File: config.mk
export PLATFORM = ihp-sg13g2
export DESIGN_NAME = serial_adder_ctrl
export DESIGN_NICKNAME = d
export VERILOG_FILES = /design/src/rtl/serial_adder_ctrl.sv
export SDC_FILE = /design/constraint.sdc
export NUM_CORES = 1
export LEC_CHECK = 0
export ABC_CLOCK_PERIOD_IN_PS = 1400
export BUFFER_PORTS_ARGS = -buffer_cell sg13g2_buf_2
export CAP_MARGIN = 20
export CORE_MARGIN = 20
export CORE_UTILIZATION = 55
export DETAILED_ROUTE_END_ITERATION = 8
export GPL_TIMING_DRIVEN = 1
export PLACE_DENSITY_LB_ADDON = 0.12
export SETUP_SLACK_MARGIN = 0.3
export SLEW_MARGIN = 10
export SYNTH_ARGS = -nofsm -noshare
export SYNTH_HDL_FRONTEND = slang
export SYNTH_SLANG_ARGS = --single-unit
File: constraint.sdc
create_clock -name clk -period 1.4 [get_ports clk]
set_input_delay 0.07 -clock clk [delete_from_list [all_inputs] [get_ports clk]]
set_output_delay 0.07 -clock clk [all_outputs]
set_load 0.1 [all_outputs]
File: src/rtl/serial_adder_ctrl.sv
// Bit-serial adder: one 1-bit full adder, reused once per cycle, LSB first.
// A three-state FSM sequences IDLE -> ADD (WIDTH cycles) -> DONE (one cycle).

module full_adder (
  input  logic a,
  input  logic b,
  input  logic cin,
  output logic sum,
  output logic cout
);
  assign sum  = a ^ b ^ cin;
  assign cout = (a & b) | (cin & (a ^ b));
endmodule

module serial_adder_ctrl #(
  parameter int WIDTH = 8
) (
  input  logic             clk,
  input  logic             rst_n,
  input  logic             start,
  input  logic [WIDTH-1:0] op_a,
  input  logic [WIDTH-1:0] op_b,
  input  logic             carry_in,
  output logic [WIDTH-1:0] sum,
  output logic             carry_out,
  output logic             busy,
  output logic             done
);
  localparam int CW = $clog2(WIDTH) + 1;

  typedef enum logic [1:0] {IDLE, ADD, DONE} state_t;

  state_t           state_q, state_d;
  logic [WIDTH-1:0] a_q, a_d, b_q, b_d, res_q, res_d, sum_q, sum_d;
  logic [CW-1:0]    cnt_q, cnt_d;
  logic             c_q, c_d, co_q, co_d;
  logic             fa_s, fa_co;

  full_adder u_fa (
    .a    (a_q[0]),
    .b    (b_q[0]),
    .cin  (c_q),
    .sum  (fa_s),
    .cout (fa_co)
  );

  always_comb begin
    state_d = state_q;
    a_d     = a_q;
    b_d     = b_q;
    res_d   = res_q;
    sum_d   = sum_q;
    cnt_d   = cnt_q;
    c_d     = c_q;
    co_d    = co_q;
    case (state_q)
      IDLE: begin
        if (start) begin
          a_d     = op_a;
          b_d     = op_b;
          c_d     = carry_in;
          cnt_d   = '0;
          state_d = ADD;
        end
      end
      ADD: begin
        // Result fills from the MSB end so after WIDTH shifts bit 0 lands at LSB.
        res_d = {fa_s, res_q[WIDTH-1:1]};
        c_d   = fa_co;
        a_d   = a_q >> 1;
        b_d   = b_q >> 1;
        cnt_d = cnt_q + CW'(1);
        if (cnt_q == CW'(WIDTH - 1)) begin
          sum_d   = {fa_s, res_q[WIDTH-1:1]};
          co_d    = fa_co;
          state_d = DONE;
        end
      end
      DONE:    state_d = IDLE;
      default: state_d = IDLE;
    endcase
  end

  always_ff @(posedge clk) begin
    if (!rst_n) begin
      state_q <= IDLE;
      a_q     <= '0;
      b_q     <= '0;
      res_q   <= '0;
      sum_q   <= '0;
      cnt_q   <= '0;
      c_q     <= 1'b0;
      co_q    <= 1'b0;
    end else begin
      state_q <= state_d;
      a_q     <= a_d;
      b_q     <= b_d;
      res_q   <= res_d;
      sum_q   <= sum_d;
      cnt_q   <= cnt_d;
      c_q     <= c_d;
      co_q    <= co_d;
    end
  end

  assign sum       = sum_q;
  assign carry_out = co_q;
  assign busy      = (state_q == ADD);
  assign done      = (state_q == DONE);

endmodule

## Yosys cells after proc, flatten, opt, wreduce, memory -nomap -nowiden

Cells that the tools add are included.

- Output and inout bits: 11
- Bits of input ports: 20
- Register bits: 40
- Logic and storage cells: 35

- Equal/unequal tests: 5
- $add $sub $neg: 1
- Multiplexer cells: 11
- Reduce and logical (&&, ||, !) cells: 5
- Bitwise operators: 5

Operators by type and width:

| operator | number |
|---|---|
| $pmux W8 S2 | 2 |
| $mux W8 | 2 |
| $pmux W4 S2 | 1 |
| $reduce_and A2 Y1 | 3 |
| $add A4 B1 Y4 const B | 1 |
| $eq A4 B3 Y1 const B | 1 |
| $mux W2 | 2 |
| $mux W4 | 1 |
| $pmux W2 S2 | 1 |
| $and A1 B1 Y1 | 2 |
| $eq A2 B1 Y1 const B | 1 |
| $eq A2 B2 Y1 const B | 1 |
| $logic_not A2 Y1 | 1 |
| $ne A2 B1 Y1 const B | 1 |
| $ne A2 B2 Y1 const B | 1 |
| $pmux W1 S2 | 1 |
| $reduce_bool A2 Y1 | 1 |
| $xor A1 B1 Y1 | 2 |
| $mux W1 | 1 |
| $or A1 B1 Y1 | 1 |

## Depth between registers and ports, before layout

Gate-level depths: netlist of run 1.

- Depth in word-level cells: 4
- Depth in mapped cells: 6
- Mapped depth without buffers: 4

## By module

From an unflattened synthesis of run 1, not the netlist that was laid out.

- Cell total of the unflattened synthesis: 228
- Area, all modules: 3826.5 µm²

By module, submodules not included:

| module | sequential area each (µm²) | area an instance (µm²) | cells each | times used |
|---|---|---|---|---|
| serial_adder_ctrl | 1910.6 | 3773.9 | 223 | 1 |
| full_adder | 0.0 | 52.6 | 5 | 1 |

## Worst setup path before layout of run 1

Ideal clock, no wire load.

- Path kind: flip-flop to flip-flop
- From: register state_q[0]
- To: register res_q[1]
- Library setup time: 0.126 ns
- Stages on the path, launching flop included: 7
- Required time: 1.274 ns
- Arrival time: 1.056 ns
- Path buffers: 2
- Clock period less this slack: 1.182 ns
- Setup slack: 0.218 ns
- Cells stage by stage: dfrbpq_1 nand2b_1 buf_4 buf_2 inv_1 nand2_1 a21oi_1

- Cells in the longest elaborated chain, start to end: 1

Ends and longest elaborated chain:

| item | RTL line | RTL |
|---|---|---|
| from (decl) | 33 | `state_t state_q, state_d;` |
| from (signal assigned) | 95 | `state_q <= state_d;` |
| $eq A2 B1 Y1 | -- |  |
| via busy | 26 | `output logic busy,` |
| to (signal assigned) | 98 | `res_q <= res_d;` |
| to (decl) | 34 | `logic [WIDTH-1:0] a_q, a_d, b_q, b_d, res_q, res_d, sum_q, sum_d;` |

The timed path passes the listed nets, and every way through them passes these cells.
A chain may end at the register's enable or synchronous reset.

## Worst setup path in the final report of run 1

- From: register cnt_q[0]
- To: register co_q (netlist: carry_out)

- Cells in the longest elaborated chain, start to end: 2

Ends and longest elaborated chain:

| item | RTL line | RTL |
|---|---|---|
| from (decl) | 35 | `logic [CW-1:0] cnt_q, cnt_d;` |
| from (signal assigned) | 100 | `cnt_q <= cnt_d;` |
| $eq A4 B3 Y1 | 73 | `if (cnt_q == CW'(WIDTH - 1)) begin` |
| $reduce_and A2 Y1 (no line) | -- |  |
| to (signal assigned) | 102 | `co_q <= co_d;` |
| to (decl) | 36 | `logic c_q, c_d, co_q, co_d;` |

Every way passes these cells.

==> run_results.csv, run 1 <==
group,metric,value,unit
critical_path,worst_setup_path_end_kind,"register",
synth,synth.top_cell.area_share,56.1,%
global_route,grt_antenna_before_repair,0,
sta,setup_repair_after_global_routing_missed_its_margin,"no",
worst_hold_path,worst_hold_path.num_cells,3,
floorplan,floorplan.tapcells,0,
power_and_ir_drop,pwr_density_cell,523,nW/um2
final_layout,postLayoutCellArea,4230,um2
placement,cell_area_after_placement,3990,um2
sta,timing.max_slew.rel_slack,91.1,%
run_status,run_status,"complete, no violations",
cts,h-tree-depth,3,
routing,routed_wire_length_per_instance,18.8,um
cts,clk-insertion-delay-late,0.22,ns
floorplan,pin_count,31,
sta,hold_viol,0,
final_layout,final.fill_count,294,
critical_path,ff2ff_path_depth,6,
sta,period_share,74.5,%
routing,drt_pass1_iterations,4,
placement,gp_congestion,0.474,
job,max_cap_viol_count,0,
final_layout,antenna-diode-count,0,
cts,cts.path.max_buffers,2,
placement,placed_cells_incl_taps,270,
sta,timing.final.setup_violations,0,
sta,max_freq,0.958,GHz
critical_path,critical_path_required,1.50,ns
sta,final.min_clock_period,1.04,ns
global_route,grt_max_degree,9,
global_route,grtUsageTotal,5.81,%
cts,ctsHoldBuffers,0,
critical_path,critical_path.reg2reg.endpoint,"carry_out",
synth,synth.ff_latch_count,39,
sta,max_slew.worst_pin.slew,0.223,ns
cts,root_buffer,"sg13g2_buf_4",
worst_hold_path,whs_endpoint,"a_q[7]",
placement,hpwlAfterDp,4.11,mm
routing,routed_wl,5.40,mm
final_layout,nNetsFinal,308,
power_and_ir_drop,total_leakage_power,125,nW
cts,cts-buffers-inserted,9,
critical_path,cp_max_fo,6,
floorplan,floorplan.die_area,14100,um2
sta,drv_fanout,0,
synth,ys_top_cells_by_area,"sg13g2_dfrbpq_1 (56%), sg13g2_nand2_1 (8.7%), sg13g2_a21oi_1 (8.3%)",
routing,drc_markers,0,
cts,cts_tree,"done",
critical_path,timing.rr.start,"cnt_q[0]",
critical_path,worstSetupStartpointType,"register",
sta,setup_total_negative_slack,0,ns
synth,synth_cell_types,22,
global_route,total_congestion_overflow,0,
routing,drt.antenna.violating_nets,0,
synth,yosys_warnings,1,
routing,viasPerCell,5.00,
floorplan,die-width,119,um
worst_hold_path,worst_hold_startpoint,"op_a[7]",
critical_path,cp_data_arrival_time,1.14,ns
critical_path,r2r_setup_slack,0.36,ns
synth,synthCells,196,
synth,synth_top_cell_by_area,"sg13g2_dfrbpq_1",
floorplan,die_h,119,um
final_layout,layout.cells.most_common_list,"sg13g2_nand2_1 (41), sg13g2_tiehi (39), sg13g2_dfrbpq_1 (38), sg13g2_a21oi_1 (31), sg13g2_buf_2 (30)",
sta,worst_clock_skew,0.00297,ns
cts,cts.clk_slew.worst_paths,0.04,ns
final_layout,drive_gt1_share,16.4,%
critical_path,crit_type,"register to register",
routing,dr_total_vias,1436,
worst_hold_path,timing.hold.worst.class,"input port to register",
placement,numPortBuffers,30,
final_layout,area_growth_syn_to_layout,24.4,%
cts,cts_sinks,39,
final_layout,mostFrequentLayoutCell,"sg13g2_nand2_1",
global_route,grt_pass1_wl,9.02,mm
synth,post_synth.cell_area_avg,17.4,um2
floorplan,core.rowCount,20,
global_route,first_global_vias,1545,
synth,synth_area,3400,um2
final_layout,post_layout_cell_count,287,
floorplan,initial_utilization,57.5,%
routing,drt-initial-drc-count,26,
power_and_ir_drop,ir_drop,0.00619,V
sta,final-max-slew-violation-count,0,
synth,synth_seq_area_share,56.1,%
floorplan,core-area,5910,um2
[registers in the layout, indices dropped and copies added (netlist names)]
register and cells:
c_q 1, carry_out 1, sum 8, res_q 7
a_q 8, state_q 2, cnt_q 4, b_q 8
[through the flow]
step | utilization (%) | setup WS [ns] | power, mW | hold WS [ns]
after floorplan | - | 0.416 | 1.70 | 0.157
after global placement | 67.4 | 0.322 | 1.74 | 0.255
after detailed placement | 67.4 | 0.257 | 1.75 | 0.255
after CTS | 70.1 | 0.280 | 2.22 | 0.0150
after global routing | 71.6 | 0.292 | 2.29 | 0.00499
final | 71.6 | 0.357 | 2.21 | 0.0275
[critical path: stages, from the launching register on]
cell and delay, ns:
sg13g2_dfrbpq_1 0.24, sg13g2_nand3_1 0.17, sg13g2_nor3_2 0.16, sg13g2_buf_8 0.12
sg13g2_buf_1 0.09, sg13g2_nand2b_1 0.09, sg13g2_a21oi_1 0.06
[Yosys cell counts]
library cell,number
sg13g2_nand2_1,41
sg13g2_dfrbpq_1,39
sg13g2_a21oi_1,31
sg13g2_nand2b_1,25
sg13g2_mux2_1,15
sg13g2_nor2_1,8
sg13g2_buf_1,7
sg13g2_o21ai_1,6
sg13g2_a22oi_1,5
sg13g2_inv_1,5
sg13g2_buf_2,2
sg13g2_nor3_1,2
sg13g2_and2_1,1
sg13g2_and3_1,1
sg13g2_buf_4,1
sg13g2_buf_8,1
sg13g2_nand3_1,1
sg13g2_nand3b_1,1
sg13g2_nor3_2,1
sg13g2_tiehi,1
sg13g2_xnor2_1,1
sg13g2_xor2_1,1
[routing by layer]
| metal | wire length, um | track usage (%) | vias up |
|---|---|---|---|
| Metal1 | - | - | 828 |
| Metal2 | 3240 | 16.5 | 598 |
| Metal3 | 2100 | 7.93 | 10 |
| Metal4 | 59 | 0 | 0 |
| Metal5 | 0 | 0 | - |
[repair_timing]
action	in CTS	in global routing
setup endpoints to repair	9	26
resized for setup	4	6
setup buffers	2	5
pin swaps	0	2
[cell families after synthesis]
logic type	Yosys count	share of synthesized area, %
buf+inv	16	3.94
other cells	1	0.213
flops	39	56.1
simple gates	81	19.4
mux	15	8.00
xor+xnor	2	0.853
compound gates	42	11.5
[worst max path at each step]
stage                          start   endpoint  slack [ns]  cells after the start
after CTS                 state_q[0]       busy        0.28                      4
after global placement    state_q[0]       busy        0.32                      4
final                       cnt_q[0]  carry_out        0.36                      6
after global routing        cnt_q[0]  carry_out        0.29                      6
after floorplan           state_q[0]   res_q[1]        0.42                      6
after detailed placement  state_q[0]     sum[1]        0.26                      5
[power by group]
part           total [mW]  switching, mW  internal [mW]
registers            1.57         0.0164           1.55
logic               0.171         0.0880         0.0829
clock network       0.474          0.237          0.237
[area by class of cell]
| type | instances | area [um2] | share of cell area [%] |
|---|---|---|---|
| multi-input combinational | 140 | 1350 | 31.9 |
| clock inverter | 1 | 5.44 | 0.129 |
| timing repair buffer | 54 | 519 | 12.3 |
| sequential | 39 | 1910 | 45.2 |
| clock buffer | 9 | 131 | 3.08 |
| tie | 39 | 283 | 6.68 |
| inverter | 5 | 32.7 | 0.771 |
Power figures use the tool's default switching activity.
==> run 2, diff against run 1 <==
Settings changed: ABC_CLOCK_PERIOD_IN_PS 1400 to 950, CORE_UTILIZATION 55 to 51.
Clock period 1.4 ns to 0.95 ns, I/O delays scaled along.
==> run_results.csv, run 2 (synthesis results as in run 1) <==
group,metric,value,unit
run_status,run_status,"finished, violations left",
cts,h-tree-depth,3,
sta,final-max-slew-violation-count,0,
routing,routed_wire_length_per_instance,21.5,um
global_route,grtUsageTotal,5.97,%
sta,worst_clock_skew,0.00635,ns
routing,detailroute.wirelength.metal4,165,um
sta,setup_total_negative_slack,-0.274,ns
power_and_ir_drop,power_frac_seq,66.5,%
sta,drv_fanout,0,
cts,cts_tree,"done",
floorplan,pin_count,31,
worst_hold_path,worst_hold_path.num_cells,3,
floorplan,floorplan.tapcells,0,
floorplan,core.rowCount,20,
global_route,total_congestion_overflow,0,
routing,routedLengthmetal2,3.88,mm
global_route,grt_max_degree,9,
critical_path,timing.rr.start,"state_q[1]",
critical_path,cp_common_cell,"sg13g2_buf_1",
power_and_ir_drop,pwr_density_cell,710,nW/um2
placement,numPortBuffers,30,
power_and_ir_drop,comb_power_share,10.5,%
critical_path,worst-path-buf-inv,2,
power_and_ir_drop,clockPowerShare,23.0,%
global_route,grt_pass1_wl,9.52,mm
floorplan,initial_utilization,55.5,%
critical_path,cp_max_fo,4,
routing,routed_wl,6.77,mm
routing,drc_markers,0,
routing,drt.antenna.violating_nets,0,
sta,timing.max_slew.rel_slack,92.7,%
final_layout,antenna-diode-count,0,
cts,cts_sinks,39,
power_and_ir_drop,ir_drop,0.00533,V
placement,hpwlAfterDp,4.21,mm
floorplan,die-width,122,um
floorplan,core-area,6130,um2
final_layout,drive_gt1_share,27.6,%
critical_path,crit_path_cell_trace,"nand2b_2, buf_1, nor3_2, buf_1, nand2_1, o21ai_1",
critical_path,r2r_setup_slack,-0.06,ns
critical_path,worst_setup_path_end_kind,"register",
critical_path,critical_path.reg2reg.endpoint,"sum[7]",
routing,viasPerCell,5.23,
global_route,grt_antenna_before_repair,0,
worst_hold_path,worst_hold_startpoint,"carry_in",
sta,period_share,106,%
critical_path,cell_type_group_with_the_largest_total_delay_on_the_critical_path,"simple AND/OR/NAND/NOR gates",
critical_path,worstSetupStartpointType,"register",
power_and_ir_drop,sw_frac_of_total,16.3,%
sta,timing.final.setup_violations,12,
sta,max_freq,0.989,GHz
cts,cts.path.max_buffers,2,
worst_hold_path,timing.hold.worst.class,"input port to register",
sta,hold_viol,0,
cts,clk-insertion-delay-late,0.23,ns
routing,metal3_length,2.72,mm
sta,final.min_clock_period,1.01,ns
sta,max_slew.worst_pin.slew,0.182,ns
final_layout,area_growth_syn_to_layout,43.8,%
routing,drt_pass1_iterations,4,
placement,gp_congestion,0.484,
floorplan,die_h,122,um
sta,setup_ws,-0.0606,ns
final_layout,nNetsFinal,330,
final_layout,layout.cells.most_common_list,"sg13g2_tiehi (39), sg13g2_nand2_1 (35), sg13g2_dfrbpq_1 (32), sg13g2_buf_1 (28), sg13g2_buf_2 (27)",
placement,dp_slack,0.0230,ns
critical_path,crit_slowest_cell,"sg13g2_dfrbpq_2",
power_and_ir_drop,total_leakage_power,121,nW
critical_path,critPathLaunch,"state_q[1]",
critical_path,ff2ff_path_depth,6,
critical_path,crit_type,"register to register",
run_status,violations_in_the_final_reports,"negative setup slack",
power_and_ir_drop,power.net_switching,0.567,mW
routing,drt-initial-drc-count,53,
cts,cts.clk_slew.worst_paths,0.04,ns
cts,cts-buffers-inserted,9,
floorplan,floorplan.die_area,14800,um2
critical_path,timing.critical_path.slowest_cell_delay,0.19,ns
job,max_cap_viol_count,0,
power_and_ir_drop,cell_internal_pwr,2.91,mW
routing,dr_total_vias,1648,
cts,root_buffer,"sg13g2_buf_4",
final_layout,mostFrequentLayoutCell,"sg13g2_tiehi",
critical_path,cp_data_arrival_time,1.09,ns
sta,setup_repair_after_global_routing_missed_its_margin,"yes",
worst_hold_path,whs_endpoint,"c_q",
critical_path,critical_path_required,1.03,ns
global_route,first_global_vias,1649,
==> run 2: worst max path at each step <==
stage	endpoint	cells after the start
final	sum[7]	6
after global routing	sum[7]	5
after CTS	b_q[2]	7
after detailed placement	b_q[2]	6
after global placement	b_q[2]	6
after floorplan	sum[0]	5
==> run 2: area by class of cell <==
cell class,instances,area [um2]
Inverter,5,58.1
Sequential cell,39,1920
Fill cell,226,1240
Multi-Input combinational cell,140,1430
Timing Repair Buffer,76,1020
Clock inverter,1,5.44
Tie cell,39,283
Clock buffer,15,174
==> run 2: power by group through the flow <==
stage | registers [mW] | logic (mW) | clock network, mW
after detailed placement | 2.34 | 0.273 | 0
final | 2.31 | 0.365 | 0.798
after global placement | 2.33 | 0.272 | 0
after global routing | 2.31 | 0.397 | 0.884
after floorplan | 2.33 | 0.199 | 0
after CTS | 2.31 | 0.335 | 0.820
==> run 2: per-stage QoR <==
stage / std cells / total power [mW] / cell area [um2] / utilization (%) / hold WS, ns
finish: 315 / 3.47 / 4890 / 79.8 / 0.0380
global placement: 281 / 2.61 / 4160 / 67.9 / 0.237
floorplan: 234 / 2.53 / 3780 / - / 0.134
global route: 315 / 3.59 / 4890 / 79.8 / 0.0286
CTS: 313 / 3.46 / 4720 / 76.9 / 0.0274
detailed placement: 281 / 2.61 / 4160 / 67.9 / 0.236
==> run 2: repair_timing <==
action | 4_1_cts | 5_1_grt
hold endpoints to repair | 3 | 0
pin swaps | 18 | 6
gates resized for setup | 43 | 23
hold buffers | 3 | 0
setup buffers | 13 | 2
endpoints found under the setup margin | 50 | 48
==> run 2: worst reg2reg max path, stage delays in order, from the launching register on <==
cell	delay [ns]
sg13g2_dfrbpq_2	0.19
sg13g2_nand2b_2	0.12
sg13g2_buf_1	0.09
sg13g2_nor3_2	0.13
sg13g2_buf_1	0.11
sg13g2_nand2_1	0.10
sg13g2_o21ai_1	0.13
==> run 2: routing by layer <==
layer	up-vias	share of wire, %	global-route usage, %
Metal5	-	0	0
Metal4	0	2.4	0
Metal3	25	40	9.46
Metal2	748	57	15.1
Metal1	875	-	-
